===== config.mk =====
export PLATFORM = ihp-sg13g2
export DESIGN_NAME = regfile_fifo_ctrl
export DESIGN_NICKNAME = d
export VERILOG_FILES = /design/src/rtl/regfile_fifo_ctrl.sv
export SDC_FILE = /design/constraint.sdc
export NUM_CORES = 1
export LEC_CHECK = 0
export BUFFER_PORTS_ARGS = -buffer_cell sg13g2_buf_2
export CAP_MARGIN = 10
export CORE_MARGIN = 20
export CORE_UTILIZATION = 40
export CTS_BUF_LIST = sg13g2_buf_4 sg13g2_buf_8 sg13g2_buf_16
export CTS_CLUSTER_DIAMETER = 40
export DETAILED_ROUTE_END_ITERATION = 6
export PLACE_DENSITY = 0.84
export SLEW_MARGIN = 20
export SYNTH_ARGS = -nofsm -noshare
export SYNTH_HDL_FRONTEND = slang
export SYNTH_SLANG_ARGS = --single-unit

===== constraint.sdc =====
create_clock -name Clk -period 1.4 [get_ports Clk]
set_input_delay 0.07 -clock Clk [delete_from_list [all_inputs] [get_ports Clk]]
set_output_delay 0.07 -clock Clk [all_outputs]
set_load 0.02 [all_outputs]

===== src/rtl/regfile_fifo_ctrl.sv =====
`default_nettype none
// ============================================================================
// Module   : regfile_fifo_ctrl
// Brief    : FIFO controller over an external register file with a 3-state
//            (IDLE/READ/CAPTURE) registered read path.
// Revision : 1.0
// ============================================================================
module regfile_fifo_ctrl #(
    parameter int D_WIDTH = 32,
    parameter int A_WIDTH = 2
) (
    input  logic               Clk,
    input  logic               Rst,
    input  logic               Push,
    input  logic [D_WIDTH-1:0] Push_Data,
    output logic               Full,
    input  logic               Pop,
    output logic               Pop_Ready,
    output logic [D_WIDTH-1:0] Pop_Data,
    output logic               Pop_Valid,
    output logic               Empty,
    output logic [A_WIDTH:0]   Count,
    output logic               Overflow,
    output logic               Underflow,
    output logic [A_WIDTH-1:0] RF_W_Addr,
    output logic               RF_W_en,
    output logic [D_WIDTH-1:0] RF_W_Data,
    output logic [A_WIDTH-1:0] RF_R_Addr,
    output logic               RF_R_en,
    input  logic [D_WIDTH-1:0] RF_R_Data
);

    localparam logic [A_WIDTH:0]   c_DEPTH   = {1'b1, {A_WIDTH{1'b0}}};
    localparam logic [A_WIDTH:0]   c_CNT_ONE = (A_WIDTH+1)'(1);
    localparam logic [A_WIDTH-1:0] c_PTR_ONE = A_WIDTH'(1);

    typedef enum logic [1:0] {
        S_IDLE    = 2'd0,
        S_READ    = 2'd1,
        S_CAPTURE = 2'd2
    } state_t;

    state_t               r_state;
    state_t               w_state_nxt;
    logic [A_WIDTH-1:0]   r_wr_ptr;
    logic [A_WIDTH-1:0]   r_rd_ptr;
    logic [A_WIDTH:0]     r_count;
    logic [D_WIDTH-1:0]   r_pop_data;
    logic                 r_pop_valid;
    logic                 r_overflow;
    logic                 r_underflow;

    logic                 w_full;
    logic                 w_empty;
    logic                 w_idle;
    logic                 w_pop_ready;
    logic                 w_wr_en;
    logic                 w_capture;

    // Status flags derive only from registered count/state.
    assign w_full      = (r_count == c_DEPTH);
    assign w_empty     = (r_count == '0);
    assign w_idle      = (r_state == S_IDLE);
    assign w_pop_ready = w_idle & ~w_empty;
    assign w_capture   = (r_state == S_CAPTURE);
    // Rst gates the write strobe so nothing reaches the register file in reset.
    assign w_wr_en     = Push & ~w_full & ~Rst;

    always_comb begin
        w_state_nxt = r_state;
        case (r_state)
            S_IDLE:    if (Pop && w_pop_ready) w_state_nxt = S_READ;
            S_READ:    w_state_nxt = S_CAPTURE;
            S_CAPTURE: w_state_nxt = S_IDLE;
            default:   w_state_nxt = S_IDLE;
        endcase
    end

    always_ff @(posedge Clk or posedge Rst) begin
        if (Rst) begin
            r_state     <= S_IDLE;
            r_wr_ptr    <= '0;
            r_rd_ptr    <= '0;
            r_count     <= '0;
            r_pop_data  <= '0;
            r_pop_valid <= 1'b0;
            r_overflow  <= 1'b0;
            r_underflow <= 1'b0;
        end else begin
            r_state <= w_state_nxt;
            if (w_wr_en) begin
                r_wr_ptr <= r_wr_ptr + c_PTR_ONE;
            end
            // The entry being read stays counted until captured, so the
            // write pointer can never land on rd_ptr mid-read.
            if (w_capture) begin
                r_rd_ptr   <= r_rd_ptr + c_PTR_ONE;
                r_pop_data <= RF_R_Data;
            end
            case ({w_wr_en, w_capture})
                2'b10:   r_count <= r_count + c_CNT_ONE;
                2'b01:   r_count <= r_count - c_CNT_ONE;
                default: r_count <= r_count;
            endcase
            r_pop_valid <= w_capture;
            r_overflow  <= Push & w_full;
            r_underflow <= Pop & w_empty & w_idle;
        end
    end

    assign Full      = w_full;
    assign Empty     = w_empty;
    assign Pop_Ready = w_pop_ready;
    assign Count     = r_count;
    assign Pop_Data  = r_pop_data;
    assign Pop_Valid = r_pop_valid;
    assign Overflow  = r_overflow;
    assign Underflow = r_underflow;
    assign RF_W_en   = w_wr_en;
    assign RF_W_Addr = r_wr_ptr;
    assign RF_W_Data = Push_Data;
    assign RF_R_en   = ~w_idle;
    assign RF_R_Addr = r_rd_ptr;

endmodule
`default_nettype wire


=== Word level (Yosys, flattened, before mapping) ===
Index checks and enable logic that the tools add are counted.

* $add $sub $neg: 4
* Eq/ne operators: 6
* Mux-type cells: 3
* Reduce and logical (&&, ||, !) cells: 4
* Bitwise operators: 10

{| class="wikitable"
|+ Operators with widths
! cell !! number
|-
| bitwise AND 1 bit || 6
|-
| case mux 3 bit (2 select lines) || 1
|-
| adder 2 x 1 -> 2 bit, second input constant || 2
|-
| equality test 2 x 1 -> 1 bit, second input constant || 2
|-
| equality test 2 bit, second input constant || 2
|-
| inverter 1 bit || 4
|-
| case mux 2 bit (2 select lines) || 1
|-
| adder 3 x 1 -> 3 bit, second input constant || 1
|-
| equality test 3 bit, second input constant || 1
|-
| zero test 3 bit || 1
|-
| subtractor 3 x 1 -> 3 bit, second input constant || 1
|-
| zero test 2 bit || 1
|-
| two-way mux 2 bit || 1
|-
| != test 2 x 1 -> 1 bit, second input constant || 1
|-
| nonzero test 2 bit || 1
|-
| logical AND 1 bit || 1
|}

* Input bits: 68
* Register bits: 44
* Output and inout port bits: 79
* Word-level logic and storage cells: 35

=== Longest topological paths before layout ===
Gate-level depths: netlist of run 1.

* Word-level depth: 6
* Depth in mapped cells: 6
* Depth with buffers taken out: 5

=== Worst setup path after synthesis of run 1 ===
Ideal clock, no wire load.

* Path type: flip-flop to flip-flop
* Start point: register r_count[0], in the netlist Count[0]
* End point: register r_wr_ptr[1], in the netlist RF_W_Addr[1]
* Data required time: 1276 ps
* Data arrival time: 737 ps
* Path slack: 538 ps
* Cell stages (with the launch flop): 6
* Period minus slack after synthesis: 862 ps
* Path buffers: 1
* Setup time: 124 ps
* Cells stage by stage: dfrbpq_1 > buf_8 > nor2_2 > a21oi_2 > nand2_1 > xnor2_1

* Word-level cells in the longest chain between the ends: 4

{| class="wikitable"
|+ Ends and longest elaborated chain
! what !! line !! RTL
|-
| start: declaration || 47 || <nowiki>logic [A_WIDTH:0] r_count;</nowiki>
|-
| start signal: assignment || 101 || <nowiki>2'b10: r_count <= r_count + c_CNT_ONE;</nowiki>
|-
| start signal: assignment || 102 || <nowiki>2'b01: r_count <= r_count - c_CNT_ONE;</nowiki>
|-
| start signal: assignment || 103 || <nowiki>default: r_count <= r_count;</nowiki>
|-
| equality test 3 bit || 61 || <nowiki>assign w_full = (r_count == c_DEPTH);</nowiki>
|-
| inverter 1 bit || 67 || <nowiki>assign w_wr_en = Push & ~w_full & ~Rst;</nowiki>
|-
| bitwise AND 1 bit (2 in a row) || 67 ||
|-
| named net RF_W_en || 26 || <nowiki>output logic RF_W_en,</nowiki>
|-
| end signal: assignment || 92 || <nowiki>r_wr_ptr <= r_wr_ptr + c_PTR_ONE;</nowiki>
|-
| end: declaration || 45 || <nowiki>logic [A_WIDTH-1:0] r_wr_ptr;</nowiki>
|}

The timed path passes the listed nets, and every way through them passes these cells.
A chain may end at the register's enable or synchronous reset.

=== Final worst setup path of run 1 ===
* Start point: register r_count[0], in the netlist Count[0]
* End point: output Pop_Ready

* Word-level cells in the longest chain between the ends: 3

{| class="wikitable"
|+ Ends and longest elaborated chain
! what !! line !! RTL
|-
| zero test 3 bit || 62 || <nowiki>assign w_empty = (r_count == '0);</nowiki>
|-
| inverter 1 bit || 64 || <nowiki>assign w_pop_ready = w_idle & ~w_empty;</nowiki>
|-
| bitwise AND 1 bit || 64 ||
|-
| end: declaration || 18 || <nowiki>output logic Pop_Ready,</nowiki>
|}

Every way passes these cells.

==> results by group, run 1 <==
STA
  • Fmax: 0.9795 GHz
  • Rel. slew slack: 91.31%
  • PnR worst setup slack: 0.3791 ns
  • Slew @ Worst Pin: 0.2178 ns
  • Fin Hold WS: 0.02291 ns
  • Pins over their slew limit: 0
  • Hold Violations, Final: 0
  • Fin Setup TNS: 0 ns
  • Max-fanout violation count: 0
  • Tcrit/Tclk final: 72.92%
  • Final Setup Violations: 0
  • Tmin final: 1.021 ns
  • Unrepaired setup endpoints after global routing: false
  • Max Clock Skew: 0.004265 ns

Synthesis
  • Synth Net Count: 220
  • Seq/Total Area, Yosys: 60.21%
  • Distinct cells, synth: 28
  • Most area-consuming cells after synthesis: dfrbpq_1 (60%), mux2_1 (14%), buf_1 (6.5%), buf_16 (5.1%), mux2_2 (2.2%)
  • Cell count after synthesis: 152
  • Post-synth top area cell: dfrbpq_1
  • Seq cells post-synth: 44
  • Count leader, synth: dfrbpq_1
  • Syn avg cell area: 23.55 sq um
  • YS warnings: 1
  • Top FF cell, synth: dfrbpq_1
  • Mapped Area: 3580 sq um
  • Area fraction of the dominant cell type after synthesis: 60.21%
  • Post-synth top cells: dfrbpq_1 (44), buf_1 (32), mux2_1 (28)

Detailed routing
  • DR pass1 iterations: 4
  • Antenna Violating Nets Remaining: 0
  • WL/cell: 28.60 um
  • Initial DRC Count: 62
  • Vias: 1,205
  • Drt drc: 0
  • Via density: 5.356
  • Post-Route WL: 6434 um

Min path
  • WHS Path Cells: 2
  • HP Class: in -> reg
  • Hold Path End: Overflow
  • Hold Startpoint: Push

Global route
  • GR Util All Layers: 4.946%
  • Largest net degree at the start of global routing: 9
  • Number of global-route vias before repair: 1,350
  • First-pass GRT wire length: 9381 um
  • Initial antenna violation count: 0
  • GRT overflow: 0

Floorplan
  • Well Taps: 0
  • Starting Density: 41.94%
  • Total Die Area: 18,120 sq um
  • Die extent in y: 134.6 um
  • Core area: 8535 sq um
  • Die X: 134.6 um
  • IO Count: 147
  • Std cell rows: 24

Worst setup path
  • Delay-heaviest family, CP: buffers and inverters
  • Cells along the critical path: buf_1 -> nor3_2 -> nor2_1 -> buf_2
  • Worst r2r src: r_state[0]
  • CP Max Fanout: 8
  • R2R Setup Slk: 0.39 ns
  • Crit-path max cell delay: 0.21 ns
  • Crit. End Element: output port
  • Critical Path Start Type: flip-flop
  • R2R cell count: 5
  • Crit path DAT: 0.95 ns
  • CP max stage cell: dfrbpq_1
  • Worst R2R End: Pop_Data[13]
  • Crit path required time: 1.33 ns
  • CP bufs+invs: 2
  • CP Class: reg -> out

Flow run
  • Number of max-cap violations: 0

Clocking
  • Clock H-tree levels: 3
  • Clock buffer depth: 2
  • CTS Root Cell: buf_4
  • CTS tree: done
  • Post-CTS Setup Bufs: 0
  • Clock transition at the registers of the reported paths: 0.04 ns
  • CTS buffer count: 9
  • # clock sinks: 44
  • Post_cts resized: 0
  • Skew-Pair Late Insertion Delay: 0.22 ns
  • Cts hold-fix bufs: 0

Power and ir drop
  • Leakage: 298.6 nW
  • PD cells: 1210 nW/um^2
  • VDD IR max: 0.008065 V

Final layout
  • Antenna diode instance count: 0
  • Final layout net count: 291
  • Share of layout cells above drive strength 1: 46.22%
  • Area Growth Syn to Fin: 16.02%
  • Fillers: 493

Placement
  • Port Buffer Count: 82
  • Post-DP HPWL: 5343 um
  • Routability congestion estimate: 0.5331
  • Pre-CTS setup slack: 0.3765 ns

Run status
  • Status: finished clean
-- flip-flops by register name, summed over array words and instances, names as in the netlist --
register / flops
RF_R_Addr: 2
RF_W_Addr: 2
r_state: 2
Pop_Valid: 1
Pop_Data: 32
Overflow: 1
Underflow: 1
Count: 3
-- through the flow --
step / utilization [%] / std cells / instance area [sq um] / total power, mW
6_report: 48.66 / 225 / 4153 / 5.026
5_1_grt: 48.66 / 225 / 4153 / 5.272
4_1_cts: 48.66 / 225 / 4153 / 5.094
3_5_place_dp: 46.88 / 212 / 4001 / 4.582
3_3_place_gp: 46.88 / 212 / 4001 / 4.534
2_1_floorplan: - / 152 / 3580 / 4.129
-- where the power goes --
part / switching [mW] / total, mW / internal [mW]
clock: 0.263 / 0.507 / 0.245
combinational: 0.859 / 1.74 / 0.883
sequential: 0.224 / 2.78 / 2.55
total: 1.35 / 5.03 / 3.68
-- worst max-delay path by stage --
stage / from / end / slack [ns] / depth (start not counted)
after detailed placement: r_state[0] / Pop_Data[7] / 0.38 / 5
after global routing: r_state[0] / Pop_Data[11] / 0.29 / 5
after CTS: r_state[0] / Pop_Data[7] / 0.36 / 5
after global placement: r_state[0] / Pop_Data[6] / 0.44 / 5
final: Count[0] / Pop_Ready / 0.38 / 4
after floorplan: Rst / Count[0] / 0.35 / 1
-- layout by cell type (no fill, tap or decap) --
master	count
a21oi_1	2
xnor2_1	5
nor2_2	1
buf_2	85
a21o_1	1
or2_2	1
inv_4	1
a21oi_2	1
mux2_1	28
nor4_1	1
nor3_1	1
nand4_1	2
nand2b_2	1
inv_1	7
nand3_1	2
dfrbpq_1	44
nor3_2	1
nand2_1	4
buf_4	9
xor2_1	1
or2_1	1
a221oi_1	1
and2_1	2
mux2_2	4
nand2b_1	1
nor2b_1	2
nor2_1	4
buf_1	12
-- worst register-to-register path, delay by kind of cell (launching register included) --
| family | cells | stage delay (ns) |
|---|---|---|
| buffers and inverters | 3 | 0.35 |
| AND/OR/NAND/NOR | 1 | 0.16 |
| multiplexers | 1 | 0.20 |
| flip-flops | 1 | 0.19 |
-- area by class of cell --
type | instances | area, sq um | area share [%]
timing repair buffer | 97 | 858.2 | 20.66
clock inverter | 4 | 21.77 | 0.5242
inverter | 4 | 27.22 | 0.6553
sequential | 44 | 2156 | 51.90
multi-input combinational | 67 | 959.8 | 23.11
clock buffer | 9 | 130.6 | 3.145
-- cells by family after synthesis --
logic type | synth area share, %
DFF | 60.21
buffers and inverters | 12.98
muxes | 16.42
and+or+nand+nor | 6.285
xor gates and xnor gates | 2.433
AOI/OAI and AO/OA | 1.673
-- layer usage --
metal	track usage (%)	routed length (um)
Metal5	0	0
Metal4	0.1586	97
Metal3	8.590	3174
Metal2	11.37	3161
Note: power is estimated with default switching activity, not from simulation.
==> run 2: changes to the inputs <==
--- a/config.mk
+++ b/config.mk
@@ -8,11 +8,11 @@
 export BUFFER_PORTS_ARGS = -buffer_cell sg13g2_buf_2
 export CAP_MARGIN = 10
 export CORE_MARGIN = 20
-export CORE_UTILIZATION = 40
+export CORE_UTILIZATION = 39
 export CTS_BUF_LIST = sg13g2_buf_4 sg13g2_buf_8 sg13g2_buf_16
 export CTS_CLUSTER_DIAMETER = 40
 export DETAILED_ROUTE_END_ITERATION = 6
-export PLACE_DENSITY = 0.84
+export PLACE_DENSITY = 0.85
 export SLEW_MARGIN = 20
 export SYNTH_ARGS = -nofsm -noshare
 export SYNTH_HDL_FRONTEND = slang
==> constraint.sdc (replaced) <==
create_clock -name Clk -period 0.9 [get_ports Clk]
set_input_delay 0.045 -clock Clk [delete_from_list [all_inputs] [get_ports Clk]]
set_output_delay 0.045 -clock Clk [all_outputs]
set_load 0.02 [all_outputs]
==> run 2 against run 1 <==
Power up 60%; clock-buffer cell count unchanged; highest routed layer unchanged; die area up 1.8%; clock skew down 0.0013 ns; non-clock buffer count up 29; sequential cell count unchanged; largest cell class unchanged; cell count up 13%; routed wire length up 14%; hold slack worse by 0.012 ns; sequential share of layout area down 5.4 points.
==> results by group, run 2 (synthesis results as in run 1) <==
Run status
  • Status: finished clean

Global route
  • GRT overflow: 0
  • First-pass GRT wire length: 9914 um
  • Number of global-route vias before repair: 1,388
  • Initial antenna violation count: 0
  • Largest net degree at the start of global routing: 9
  • GR Util All Layers: 5.165%

Floorplan
  • Die X: 135.8 um
  • IO Count: 147
  • Std cell rows: 24
  • Total Die Area: 18,440 sq um
  • Die extent in y: 135.8 um
  • Well Taps: 0
  • Core area: 8666 sq um
  • Starting Density: 41.31%

Final layout
  • Post-route cell area: 4638 sq um
  • Utilization after layout: 53.52%
  • Share of layout cells above drive strength 1: 42.91%
  • Largest register FFs: 32
  • Fillers: 462
  • Final layout net count: 320
  • Area Growth Syn to Fin: 29.55%
  • Most common cell after layout, fill and taps aside: buf_2
  • Antenna diode instance count: 0
  • Fin cells: 254
  • Most frequent cells in the layout: buf_2 (86), dfrbpq_1 (43), mux2_1 (28)

Clocking
  • # clock sinks: 44
  • CTS Root Cell: buf_4
  • Clock buffer depth: 2
  • Clock H-tree levels: 3
  • CTS tree: done
  • Skew-Pair Late Insertion Delay: 0.23 ns
  • Clock transition at the registers of the reported paths: 0.04 ns
  • CTS buffer count: 9

Detailed routing
  • Vias: 1,351
  • WL Metal3: 2918 um
  • Drt drc: 0
  • Antenna Violating Nets Remaining: 0
  • WL Metal4: 114 um
  • Post-Route WL: 7311 um
  • WL/cell: 28.78 um
  • Initial DRC Count: 96
  • DR pass1 iterations: 4
  • Metal2 WL: 4278 um
  • Via density: 5.319

STA
  • Fin Hold WS: 0.01098 ns
  • Slew @ Worst Pin: 0.2291 ns
  • PnR worst setup slack: 0.03402 ns
  • Fmax: 1.155 GHz
  • Unrepaired setup endpoints after global routing: false
  • Tcrit/Tclk final: 96.22%
  • Pins over their slew limit: 0
  • Rel. slew slack: 90.86%
  • Tmin final: 0.8660 ns
  • Max-fanout violation count: 0
  • Max Clock Skew: 0.002964 ns
  • Fin Setup TNS: 0 ns
  • Final Setup Violations: 0
  • Hold Violations, Final: 0

Worst setup path
  • R2R Setup Slk: 0.03 ns
  • Critical Path Start Type: flip-flop
  • Crit. End Element: flip-flop
  • Crit path required time: 1.01 ns
  • R2R cell count: 5
  • Crit path DAT: 0.98 ns
  • CP Class: reg -> reg
  • Worst r2r src: r_state[0]
  • Worst R2R End: Pop_Data[15]
  • CP Max Fanout: 7

Power and ir drop
  • VDD IR max: 0.02066 V
  • PD cells: 1731 nW/um^2
  • Pwr Total: 8.029 mW
  • Leakage: 290.2 nW

Placement
  • Port Buffer Count: 82
  • Post-DP Area: 4021 sq um
  • Pre-CTS setup slack: 0.04406 ns
  • Placed insts: 212
  • Routability congestion estimate: 0.4993
  • Post-DP HPWL: 5652 um

Min path
  • HP Class: in -> reg
  • Hold Path End: Pop_Data[26]
  • WHS Path Cells: 2
  • Hold Startpoint: RF_R_Data[26]

Flow run
  • Number of max-cap violations: 0
-- run 2: cell count changes in the layout (fill, tap and decap cells not counted), sizes merged --
cell	change
dlygate4sd3	+27
buf	+2
-- run 2: layout make-up --
type,instances,area (sq um),area share (%)
clock buffer,9,130.6,2.817
clock inverter,4,21.77,0.4695
inverter,4,29.03,0.6260
multi-input combinational,67,959.8,20.70
sequential,44,2157,46.52
timing repair buffer,126,1339,28.87
-- run 2: worst max-delay path by stage --
stage | start | end | slack [ns] | cells past startpoint
CTS | Count[1] | RF_W_en | 0.004 | 3
global route | r_state[0] | Pop_Data[15] | 0.005 | 5
detailed placement | r_state[0] | Count[0] | 0.04 | 5
floorplan | Count[0] | RF_W_Addr[1] | 0.04 | 5
global placement | r_state[0] | Count[0] | 0.06 | 5
finish | r_state[0] | Pop_Data[15] | 0.03 | 5
-- run 2: repair_timing --
item | in CTS | in global routing
hold endpoints to repair | 7 | 20
resized for setup | 1 | 2
setup endpoints to repair | 1 | 3
setup buffers | 0 | 2
gates cloned | 0 | 0
pin swaps | 0 | 1
hold buffers | 7 | 20
-- run 2: layer usage --
metal	global-route usage, %	vias to the layer above	share of wire [%]
Metal5	0	-	0
Metal4	0.2595	0	1.6
Metal3	7.247	31	40
Metal2	14.04	604	59
Metal1	-	716	-
-- run 2: report_power, final --
group | internal (mW) | switching, mW
combinational | 1.50 | 1.39
clock | 0.380 | 0.418
sequential | 3.98 | 0.365
total | 5.85 | 2.17
-- run 2: worst max-delay path, cell delays in order, from the launching register on --
cell	delay, ns
dfrbpq_1	0.19
nand2b_2	0.13
inv_4	0.06
buf_8	0.09
buf_2	0.10
mux2_1	0.18
==> run 3: changes to the inputs <==
--- a/config.mk
+++ b/config.mk
@@ -7,11 +7,12 @@
 export LEC_CHECK = 0
 export BUFFER_PORTS_ARGS = -buffer_cell sg13g2_buf_2
 export CAP_MARGIN = 10
-export CORE_MARGIN = 20
+export CORE_MARGIN = 35
 export CORE_UTILIZATION = 39
 export CTS_BUF_LIST = sg13g2_buf_4 sg13g2_buf_8 sg13g2_buf_16
 export CTS_CLUSTER_DIAMETER = 40
 export DETAILED_ROUTE_END_ITERATION = 6
+export MAX_ROUTING_LAYER = Metal4
 export PLACE_DENSITY = 0.85
 export SLEW_MARGIN = 20
 export SYNTH_ARGS = -nofsm -noshare
==> run 3 against run 2 <==
Die area is 49% higher; critical path depth down 1; clock-buffer cell count did not move; core utilization up 2.0 points; critical endpoint is now Pop_Data[19]; highest routed layer unchanged.
==> results by group, run 3 (synthesis results as in run 1) <==
Run status
  • Status: finished clean

Clocking
  • CTS Root Cell: buf_4
  • CTS tree: done
  • CTS buffer count: 9
  • Skew-Pair Late Insertion Delay: 0.23 ns
  • Clock H-tree levels: 3
  • # clock sinks: 44
  • Clock buffer depth: 2
  • Clock transition at the registers of the reported paths: 0.04 ns

Power and ir drop
  • PD cells: 1720 nW/um^2
  • Leakage: 283.7 nW
  • Pwr Total: 8.279 mW
  • VDD IR max: 0.008493 V

STA
  • Max-fanout violation count: 0
  • Hold Violations, Final: 0
  • Tcrit/Tclk final: 95.79%
  • Unrepaired setup endpoints after global routing: true
  • Rel. slew slack: 93.23%
  • Final Setup Violations: 0
  • Tmin final: 0.8621 ns
  • Pins over their slew limit: 0
  • Max Clock Skew: 0.002620 ns
  • Slew @ Worst Pin: 0.1696 ns
  • Fmax: 1.160 GHz
  • Fin Setup TNS: 0 ns

Floorplan
  • Core area: 8666 sq um
  • Die extent in y: 165.8 um
  • IO Count: 147
  • Well Taps: 0
  • Total Die Area: 27,490 sq um
  • Std cell rows: 24
  • Starting Density: 41.31%
  • Die X: 165.8 um

Detailed routing
  • DR pass1 iterations: 4
  • Via density: 5.380
  • Post-Route WL: 8909 um
  • Drt drc: 0
  • Initial DRC Count: 54
  • Vias: 1,415
  • Antenna Violating Nets Remaining: 0
  • WL/cell: 33.87 um

Final layout
  • Most frequent cells in the layout: buf_2 (86), dfrbpq_1 (43), dlygate4sd3_1 (31)
  • Fillers: 446
  • Largest register FFs: 32
  • Final layout net count: 329
  • Antenna diode instance count: 0
  • Utilization after layout: 55.55%
  • Share of layout cells above drive strength 1: 42.97%
  • Area Growth Syn to Fin: 34.47%
  • Most common cell after layout, fill and taps aside: buf_2

Min path
  • WHS Path Cells: 2
  • Hold Startpoint: RF_R_Data[26]
  • HP Class: in -> reg
  • Hold Path End: Pop_Data[26]

Worst setup path
  • R2R Setup Slk: 0.04 ns
  • Crit path DAT: 0.97 ns
  • Crit. End Element: flip-flop
  • CP Class: reg -> reg
  • R2R cell count: 4
  • Critical Path Start Type: flip-flop
  • Worst R2R End: Pop_Data[19]
  • Crit path required time: 1.01 ns
  • Worst r2r src: r_state[0]
  • CP Max Fanout: 6

Global route
  • Initial antenna violation count: 0
  • GR Util All Layers: 5.567%
  • GRT overflow: 0
  • Number of global-route vias before repair: 1,390
  • Largest net degree at the start of global routing: 9
  • First-pass GRT wire length: 11,710 um

Placement
  • Port Buffer Count: 82
  • Routability congestion estimate: 0.6597
  • Post-DP HPWL: 6943 um

Flow run
  • Number of max-cap violations: 0
==> run 3: cell types whose count changed in the layout (fill, tap and decap cells not counted), sizes merged <==
cell	change
buf	+5
dlygate4sd3	+4
==> run 3: per-stage QoR <==
step           cells  hold WS (ns)  area, sq um  setup slack (ns)
3_3_place_gp     215       0.09008         4093           0.09150
3_5_place_dp     215       0.09008         4093           0.06333
5_1_grt          263      0.004559         4814          -0.01710
2_1_floorplan    152        0.1315         3582           0.03828
6_report         263       0.01582         4814           0.03791
4_1_cts          238      0.001170         4402           0.01444
==> run 3: per-layer routing <==
| layer | vias up | GRT usage, % | routed length (um) |
|---|---|---|---|
| Metal5 | - | - | 0 |
| Metal1 | 733 | - | - |
| Metal4 | 0 | 0.2037 | 139 |
| Metal2 | 633 | 10.55 | 5304 |
| Metal3 | 49 | 5.871 | 3465 |
==> run 3: critical path, stage by stage (launching register included) <==
cell and delay [ns]:
dfrbpq_1 0.19, nand2b_2 0.13, inv_4 0.06, buf_1 0.17, mux2_1 0.20
==> run 3: area by class of cell <==
| type | instances | area [sq um] | share of cell area [%] |
|---|---|---|---|
| flip-flops and latches | 44 | 2157 | 44.82 |
| repair buffers | 135 | 1515 | 31.47 |
| multi-input cells | 67 | 959.8 | 19.94 |
| clock buffers | 9 | 130.6 | 2.714 |
| inverters | 4 | 29.03 | 0.6031 |
| clock inverters | 4 | 21.77 | 0.4523 |
==> run 3: how the worst max path moves through the flow <==
stage / endpoint / slack [ns] / start
2_1_floorplan: RF_W_Addr[1] / 0.04 / Count[0]
3_5_place_dp: Pop_Data[19] / 0.06 / r_state[0]
5_1_grt: Pop_Ready / -0.02 / Count[1]
3_3_place_gp: Pop_Data[19] / 0.09 / r_state[0]
4_1_cts: Pop_Ready / 0.01 / Count[1]
6_report: Pop_Data[19] / 0.04 / r_state[0]
==> run 3: where the power goes <==
part           internal [mW]  switching (mW)
combinational           1.61            1.51
sequential              3.97           0.370
clock                  0.381           0.433
==> run 3: timing repair <==
item,CTS,global route
endpoints found under the hold margin,9,22
endpoints found under the setup margin,2,3
gates cloned,0,0
gates resized for setup,1,3
setup buffers,1,3
pin swaps,1,1
hold buffers,9,22
